<file path="config.mk">
export PLATFORM = ihp-sg13g2
export DESIGN_NAME = switch_port_ingress
export DESIGN_NICKNAME = d
export VERILOG_FILES = /design/src/rtl/switch_pkg.sv /design/src/rtl/sync_fifo.sv /design/src/rtl/switch_port_ingress.sv
export SDC_FILE = /design/constraint.sdc
export NUM_CORES = 1
export LEC_CHECK = 0
export BUFFER_PORTS_ARGS = -buffer_cell sg13g2_buf_2
export CAP_MARGIN = 20
export CORE_MARGIN = 25
export CORE_UTILIZATION = 29
export DETAILED_ROUTE_END_ITERATION = 8
export SYNTH_ARGS = -nofsm -noshare
export SYNTH_HDL_FRONTEND = slang
export SYNTH_SLANG_ARGS = --single-unit
</file>
<file path="constraint.sdc">
create_clock -name clk -period 1.4 [get_ports clk]
set_input_delay 0.28 -clock clk [delete_from_list [all_inputs] [get_ports clk]]
set_output_delay 0.28 -clock clk [all_outputs]
set_load 0.05 [all_outputs]
</file>
<file path="src/rtl/switch_pkg.sv">
// Shared types and widths for the switch port ingress stage.
package switch_pkg;

  localparam int unsigned PORT_W = 4;
  localparam int unsigned DATA_W = 8;

  typedef struct packed {
    logic [PORT_W-1:0] target;
    logic [DATA_W-1:0] data;
  } ingress_entry_t;

  typedef enum logic [1:0] {IDLE, SEND, GAP} ingress_state_t;

endpackage

</file>
<file path="src/rtl/sync_fifo.sv">
// Synchronous show-ahead FIFO with occupancy count; power-of-two depth.
module sync_fifo #(
  parameter int unsigned WIDTH = 12,
  parameter int unsigned DEPTH = 8
) (
  input  logic                     clk,
  input  logic                     rst,
  input  logic                     push,
  input  logic                     pop,
  input  logic [WIDTH-1:0]         din,
  output logic [WIDTH-1:0]         dout,
  output logic [$clog2(DEPTH):0]   count
);

  localparam int unsigned AW = $clog2(DEPTH);
  localparam int unsigned CW = AW + 1;

  logic [WIDTH-1:0] mem [DEPTH];
  logic [AW-1:0]    wr_ptr;
  logic [AW-1:0]    rd_ptr;
  logic             do_push_c;
  logic             do_pop_c;

  // Guard against overflow/underflow even if the caller misbehaves.
  assign do_push_c = push && (count != CW'(DEPTH));
  assign do_pop_c  = pop && (count != '0);
  assign dout      = mem[rd_ptr];

  always_ff @(posedge clk) begin
    if (rst) begin
      wr_ptr <= '0;
      rd_ptr <= '0;
      count  <= '0;
    end else begin
      if (do_push_c) wr_ptr <= wr_ptr + 1'b1;
      if (do_pop_c)  rd_ptr <= rd_ptr + 1'b1;
      count <= count + CW'(do_push_c) - CW'(do_pop_c);
    end
  end

  always_ff @(posedge clk) begin
    if (do_push_c) mem[wr_ptr] <= din;
  end

endmodule

</file>
<file path="src/rtl/switch_port_ingress.sv">
// Host-side ingress for one switch port: filter, buffer, and replay packets
// onto the valid-only switch input with a programmable minimum idle gap.
module switch_port_ingress
  import switch_pkg::*;
#(
  parameter int unsigned DEPTH   = 8,
  parameter int unsigned PORT_ID = 0,
  parameter int unsigned MIN_GAP = 0
) (
  input  logic                    clk,
  input  logic                    rst,
  input  logic                    host_valid,
  output logic                    host_ready,
  input  logic [3:0]              host_target,
  input  logic [7:0]              host_data,
  output logic                    sw_valid,
  output logic [3:0]              sw_source,
  output logic [3:0]              sw_target,
  output logic [7:0]              sw_data,
  output logic [$clog2(DEPTH):0]  fifo_count,
  output logic [15:0]             drop_count
);

  localparam int unsigned CW = $clog2(DEPTH) + 1;
  localparam int unsigned EW = PORT_W + DATA_W;
  localparam int unsigned GW = 4;

  ingress_state_t  state;
  ingress_entry_t  wr_entry;
  ingress_entry_t  head;
  logic [GW-1:0]   gap_cnt;
  logic            accept_c;
  logic            drop_c;
  logic            push_c;
  logic            load_c;

  assign host_ready = !rst && (fifo_count != CW'(DEPTH));
  assign accept_c   = host_valid && host_ready;
  // Unaddressed packets and packets looping back to our own port never enter the FIFO.
  assign drop_c     = (host_target == '0) || host_target[PORT_ID];
  assign push_c     = accept_c && !drop_c;
  assign wr_entry   = '{target: host_target, data: host_data};
  assign sw_source  = PORT_W'(1'b1) << PORT_ID;

  sync_fifo #(
    .WIDTH (EW),
    .DEPTH (DEPTH)
  ) u_fifo (
    .clk   (clk),
    .rst   (rst),
    .push  (push_c),
    .pop   (load_c),
    .din   (wr_entry),
    .dout  (head),
    .count (fifo_count)
  );

  // Pop decision uses registered occupancy, so a same-cycle push is not yet visible.
  always_comb begin
    load_c = 1'b0;
    if (fifo_count != '0) begin
      case (state)
        IDLE:    load_c = 1'b1;
        SEND:    load_c = (MIN_GAP == 0);
        GAP:     load_c = (gap_cnt == '0);
        default: load_c = 1'b0;
      endcase
    end
  end

  always_ff @(posedge clk) begin
    if (rst) begin
      state     <= IDLE;
      sw_valid  <= 1'b0;
      sw_target <= '0;
      sw_data   <= '0;
      gap_cnt   <= '0;
    end else begin
      sw_valid  <= load_c;
      sw_target <= load_c ? head.target : '0;
      sw_data   <= load_c ? head.data : '0;
      case (state)
        IDLE: begin
          if (load_c) state <= SEND;
        end
        SEND: begin
          if (MIN_GAP != 0) begin
            gap_cnt <= GW'(MIN_GAP - 1);
            state   <= GAP;
          end else if (!load_c) begin
            state <= IDLE;
          end
        end
        GAP: begin
          if (gap_cnt != '0) gap_cnt <= gap_cnt - 1'b1;
          else               state   <= load_c ? SEND : IDLE;
        end
        default: state <= IDLE;
      endcase
    end
  end

  // Saturating count of filtered packets.
  always_ff @(posedge clk) begin
    if (rst)                                                     drop_count <= '0;
    else if (accept_c && drop_c && (drop_count != 16'hFFFF))     drop_count <= drop_count + 16'd1;
  end

endmodule
</file>
==> reports/qor.csv, run 1 <==
metric,value,unit
"Req. time, crit path",1120,ps
total chip power,0.0115,W
Yosys reg bits,135,
vias in the first global route,4190,
Core Box Area,37800,µm²
Final HPWL DP,13800,µm
CTS buffer count,49,
post-synth cell types,32,
post-synth design cell area,11200,µm²
crit path kind,register to output port,
R2R Setup Slk,150,ps
worst-case reg-to-reg path depth,7,
Clock Tree Root,buf_8,
DR WL Metal4,53,µm
final hold viol count,0,
largest net degree at the start of global routing,17,
drt total wl,18700,µm
Worst VDD drop,9.86,mV
CP startpoint,u_fifo.count[2],
wire length on Metal2,9870,µm
Metal2 usage,9.68,%
nets@finish,725,
min Tclk post-route,1310,ps
Max Clk Rate,762,MHz
chip width,247,µm
Die Y,247,µm
"Clk pin slew, worst setup/hold paths",30,ps
Compound-Gate Fraction of Synth Area,2.96,%
internal power,0.00959,W
via count,3809,
Syn Area/Cell,24.2,µm²
"most common cell after layout, fill and taps aside",tiehi,
first-pass GRT wire length,29000,µm
worst skew pair latency,380,ps
Area growth syn-to-layout,26.7,%
Slew Limit Fails,0,
drt wl/cell,26.1,µm
Post-Syn Instances,463,
Starting Density,29.7,%
NetSw,0.00194,W
xor/xnor share of the synthesized area,1.16,%
GRT busiest layer,Metal2,
share of power burned in registers,48.8,%
Max clock buf depth,3,
site row count,51,
DR iter-0 viols,124,
Metal3 WL,8770,µm
Ant. Diodes,0,
placed inst area,12600,µm²
max cap viols,0,
initial antenna violation count,0,
TritonRoute pass-1 iters,4,
DRC viols,0,
input/output buffers,48,
GP Congestion,0.491,
Metal3 Track Usage GR,7.33,%
GR Util Metal4,0,%
hold_buf cts,0,
largest family of logic cells by synthesized area,multiplexers,
Clk pwr share,41.4,%
final antenna-violating net count,0,
"Data arrival, critical path",1030,ps
endpoints failing setup,0,
htree depth,5,
FF-to-FF Start,drop_count[12],
Hold Crit Class,primary input to register,
fin crit share,93.7,%
design area,14200,µm²
CTS tree,done,
Simple-Gate Fraction of Synth Area,8.73,%
Leak Pwr,1570,nW
register area share after synthesis,58.9,%
grt ovf,0,
critical path endpoint category,output port,
Slew headroom,84.3,%
layout cell share with drive strength beyond 1,17.9,%
Global Route Usage Sum,4.20,%
final core utilization,37.7,%
CP max FO,4,
crit path capture,host_ready,
via-per-instance ratio,5.33,
Synth Warn #,1,
post-synthesis mux area share,23.0,%
RR Endpoint,drop_count[0],
n_taps,0,
Ports,53,
Worst Skew,19.1,ps
Cell Pwr Density,811,nW/µm²
max-fanout violation count,1,
Die ar.,60900,µm²
combinational share of power,9.8,%
most frequent cells in the layout,"tiehi (136), dfrbpq_1 (133), mux2_1 (92), buf_2 (65)",
failing checks,fanout limit,
clk sink count,135,
status,finished with violations,
Worst Tran Pin Value,393,ps
Worst Setup Start Kind,register,
unrepaired setup endpoints after global routing,false,
switch share,16.8,%
## flip-flops by register name (all words and copies together), names as in the netlist
name,count
u_fifo.mem,96
drop_count,16
sw_data,8
sw_target,4
u_fifo.count,4
u_fifo.rd_ptr,3
u_fifo.wr_ptr,3
sw_valid,1
## synth_stat cells (all sizes together)
library cell  number  area, µm²
nor3               6       61.7
tielo              1       7.26
nor2              28        203
or4                1       14.5
xnor2              4       58.1
and4               3       43.5
nand4             11        120
mux4              24        914
nand2b             1       9.07
inv               12       65.3
a21oi             24        218
and2              14        127
nor2b             17        154
nand3             10       90.7
tiehi              1       7.26
or3                5       65.3
or2                2       18.1
nand3b             3       38.1
a221oi             1       14.5
mux2              92       1670
buf               48        506
dfrbpq           135       6610
o21ai             11       99.8
xor2               5       72.6
and3               1       12.7
nand2              3       21.8
## critical path, cell delays in order, from the launching register on
cell	delay, ps
dfrbpq_1	190
nor3_2	130
buf_2	120
a21oi_1	90
buf_4	130
## repair_timing
| item | in CTS | in global routing |
|---|---|---|
| setup endpoints to repair | 1 | 10 |
| gates resized for setup | 0 | 3 |
| pin swaps | 1 | 2 |
| setup buffers | 1 | 1 |
## cells by family (layout without fill, tap and decap cells)
family                    Yosys count  in the layout
DFF                               135            135
xor gates and xnor gates            9              9
muxes                             116            116
AOI/OAI and AO/OA                  36             36
other                               2            139
and+or+nand+nor                   105            105
buffers and inverters              60            175
## routing by layer
layer	part of all wire, %	vias to the layer above
Metal5	0	-
Metal4	0.28	0
Metal3	47	21
Metal2	53	1660
Metal1	-	2128
## final cells by class
class / instances / area [µm²]
fill: 2281 / 23500
sequential: 135 / 6620
multi-input combinational: 266 / 4030
clock buffer: 49 / 1500
tie: 139 / 1010
timing repair buffer: 107 / 962
inverter: 12 / 65.3
clock inverter: 7 / 38.1
## per-stage QoR
stage / std cells / setup slack, ps / TNS, ps / hold WS, ps
5_1_grt: 715 / 0.849 / 0 / 100
3_5_place_dp: 657 / -73.2 / -1040 / 269
3_3_place_gp: 657 / -54.1 / -752 / 264
4_1_cts: 714 / 0.205 / 0 / 143
6_report: 715 / 88.5 / 0 / 154
2_1_floorplan: 600 / 19.6 / 0 / 254
## how the worst min path moves through the flow
stage | startpoint | to | slack (ps) | cells after the start
2_1_floorplan | u_fifo.mem[1][8] | u_fifo.mem[1][8] | 250 | 1
3_3_place_gp | u_fifo.mem[0][8] | u_fifo.mem[0][8] | 260 | 1
3_5_place_dp | u_fifo.mem[1][8] | u_fifo.mem[1][8] | 270 | 1
4_1_cts | host_data[2] | u_fifo.mem[1][2] | 140 | 2
5_1_grt | host_data[2] | u_fifo.mem[1][2] | 100 | 2
6_report | host_data[0] | u_fifo.mem[7][0] | 150 | 2
## power groups by stage
stage          combinational (W)  sequential (W)  clock [W]
3_5_place_dp             0.00113         0.00567          0
2_1_floorplan           0.000858         0.00572          0
3_3_place_gp             0.00113         0.00566          0
6_report                 0.00113         0.00563    0.00477
4_1_cts                  0.00114         0.00563    0.00484
5_1_grt                  0.00121         0.00564    0.00504
Power figures use the tool's default switching activity.
==> run 2: changes to the inputs <==
--- a/config.mk
+++ b/config.mk
@@ -10,6 +10,8 @@
 export CORE_MARGIN = 25
 export CORE_UTILIZATION = 29
 export DETAILED_ROUTE_END_ITERATION = 8
+export HOLD_SLACK_MARGIN = 0.08
+export RECOVER_POWER = 100
 export SYNTH_ARGS = -nofsm -noshare
 export SYNTH_HDL_FRONTEND = slang
 export SYNTH_SLANG_ARGS = --single-unit
==> run 2 against run 1 <==
  * The run still ends with fanout limit unresolved
  * Clock skew rose by 0.82 ps
  * Register-to-register slack got worse by 40 ps
  * Fmax rose by 0.10%
  * Utilization fell by 0.27 points
  * Critical path type unchanged
==> reports/qor.csv, run 2 (synthesis results as in run 1) <==
metric,value,unit
status,finished with violations,
failing checks,fanout limit,
Core Box Area,37800,µm²
Global Route Usage Sum,4.20,%
drt total wl,18700,µm
DRC viols,0,
Slew headroom,83.9,%
non-filler instance count after layout,715,
endpoints failing setup,0,
"Clk pin slew, worst setup/hold paths",30,ps
unrepaired setup endpoints after global routing,false,
Die Y,247,µm
via-per-instance ratio,5.30,
n_taps,0,
Metal3 WL,8770,µm
Worst Setup Start Kind,register,
"most common cell after layout, fill and taps aside",tiehi,
chip width,247,µm
htree depth,5,
hold slack,154,ps
Cell Pwr Density,815,nW/µm²
"Slowest-stage cell, CP",dfrbpq_1,
final antenna-violating net count,0,
Max Clk Rate,763,MHz
input/output buffers,48,
fin crit share,93.6,%
placed insts,657,
total chip power,0.0115,W
CP max FO,4,
wire length on Metal2,9860,µm
Worst Skew,19.9,ps
most frequent cells in the layout,"tiehi (136), dfrbpq_1 (133), mux2_1 (92), buf_1 (79), buf_8 (33)",
final core utilization,37.4,%
initial antenna violation count,0,
DR WL Metal4,60,µm
max-fanout violation count,1,
worst skew pair latency,380,ps
Leak Pwr,1570,nW
Starting Density,29.7,%
drt wl/cell,26.1,µm
Final HPWL DP,13800,µm
TritonRoute pass-1 iters,4,
largest net degree at the start of global routing,17,
Ports,53,
critical path endpoint category,output port,
fill cell count,2307,
Max clock buf depth,3,
hold_buf cts,0,
max FFs per register,96,
crit path kind,register to output port,
CTS buffer count,49,
grt ovf,0,
"Req. time, crit path",1120,ps
Ant. Diodes,0,
largest register by flop count,u_fifo.mem,
max cap viols,0,
Slew Limit Fails,0,
min Tclk post-route,1310,ps
DR iter-0 viols,131,
CTS tree,done,
layout cell share with drive strength beyond 1,11.6,%
first-pass GRT wire length,29000,µm
Hold Crit Class,primary input to register,
Clock Tree Root,buf_8,
CP Cell Sequence,nor3_2 > buf_2 > a21oi_1 > buf_4,
via count,3792,
vias in the first global route,4190,
Critical Path Max Stage Delay,190,ps
GP Congestion,0.491,
"Data arrival, critical path",1030,ps
Worst Tran Pin Value,404,ps
nets@finish,725,
final hold viol count,0,
biggest regs,"u_fifo.mem: 96 flops, drop_count: 16 flops, sw_data: 8 flops",
Worst VDD drop,9.88,mV
clk sink count,135,
Area growth syn-to-layout,25.8,%
site row count,51,
Die ar.,60900,µm²
run 2: cell types whose count changed in the layout (fill, tap and decap cells not counted):
cell / previous run / this run
buf_2: 65 / 22
buf_1: 34 / 79
buf_4: 7 / 6
buf_8: 34 / 33
run 2: final cells by class:
type / instances / area (µm²) / area share, %
inverter: 12 / 65.3 / 0.463
sequential: 135 / 6620 / 46.9
timing repair buffer: 107 / 860 / 6.09
tie: 139 / 1010 / 7.14
clock inverter: 7 / 38.1 / 0.270
multi-input combinational: 266 / 4030 / 28.5
clock buffer: 49 / 1500 / 10.7
run 2: path summary, 6_finish.rpt:
path | from | to | slack [ps] | depth (start not counted)
hold reg to reg | u_fifo.mem[3][8] | u_fifo.mem[3][8] | 270 | 1
setup / recovery | u_fifo.count[2] | host_ready | 90 | 4
setup reg to reg | u_fifo.count[2] | u_fifo.mem[4][2] | 110 | 8
hold / removal | host_data[0] | u_fifo.mem[7][0] | 150 | 2
run 2: worst max-delay path, delay by kind of cell, from the launching register on:
family / cells / cell delay (ps)
AOI/OAI and AO/OA: 1 / 90
buffers and inverters: 2 / 250
DFF: 1 / 190
and+or+nand+nor: 1 / 130
run 2: metal layers:
layer   share of wire [%]  vias to the layer above  global-route usage [%]
Metal1                  -                     2129                       -
Metal2                 53                     1641                    9.68
Metal3                 47                       22                    7.33
Metal4               0.32                        0                       0
Metal5                  0                        -                       0
run 2: power breakdown:
group          internal, W  switching (W)
Combinational     0.000626       0.000484
Clock              0.00340        0.00138
Sequential         0.00554      0.0000826
run 2: repair_timing:
item                       in CTS  in global routing
setup endpoints to repair       1                 10
pin swaps                       1                  2
cloned                          0                  0
resized for setup               0                  3
setup buffers                   1                  1
run 2: per-stage QoR:
step | TNS [ps] | setup WS [ps] | area (µm²)
6_report | 0 | 89.8 | 14100
5_1_grt | 0 | 4.17 | 14100
4_1_cts | 0 | 0.205 | 14200
3_5_place_dp | -1040 | -73.2 | 12600
3_3_place_gp | -752 | -54.1 | 12600
2_1_floorplan | 0 | 19.6 | 12200
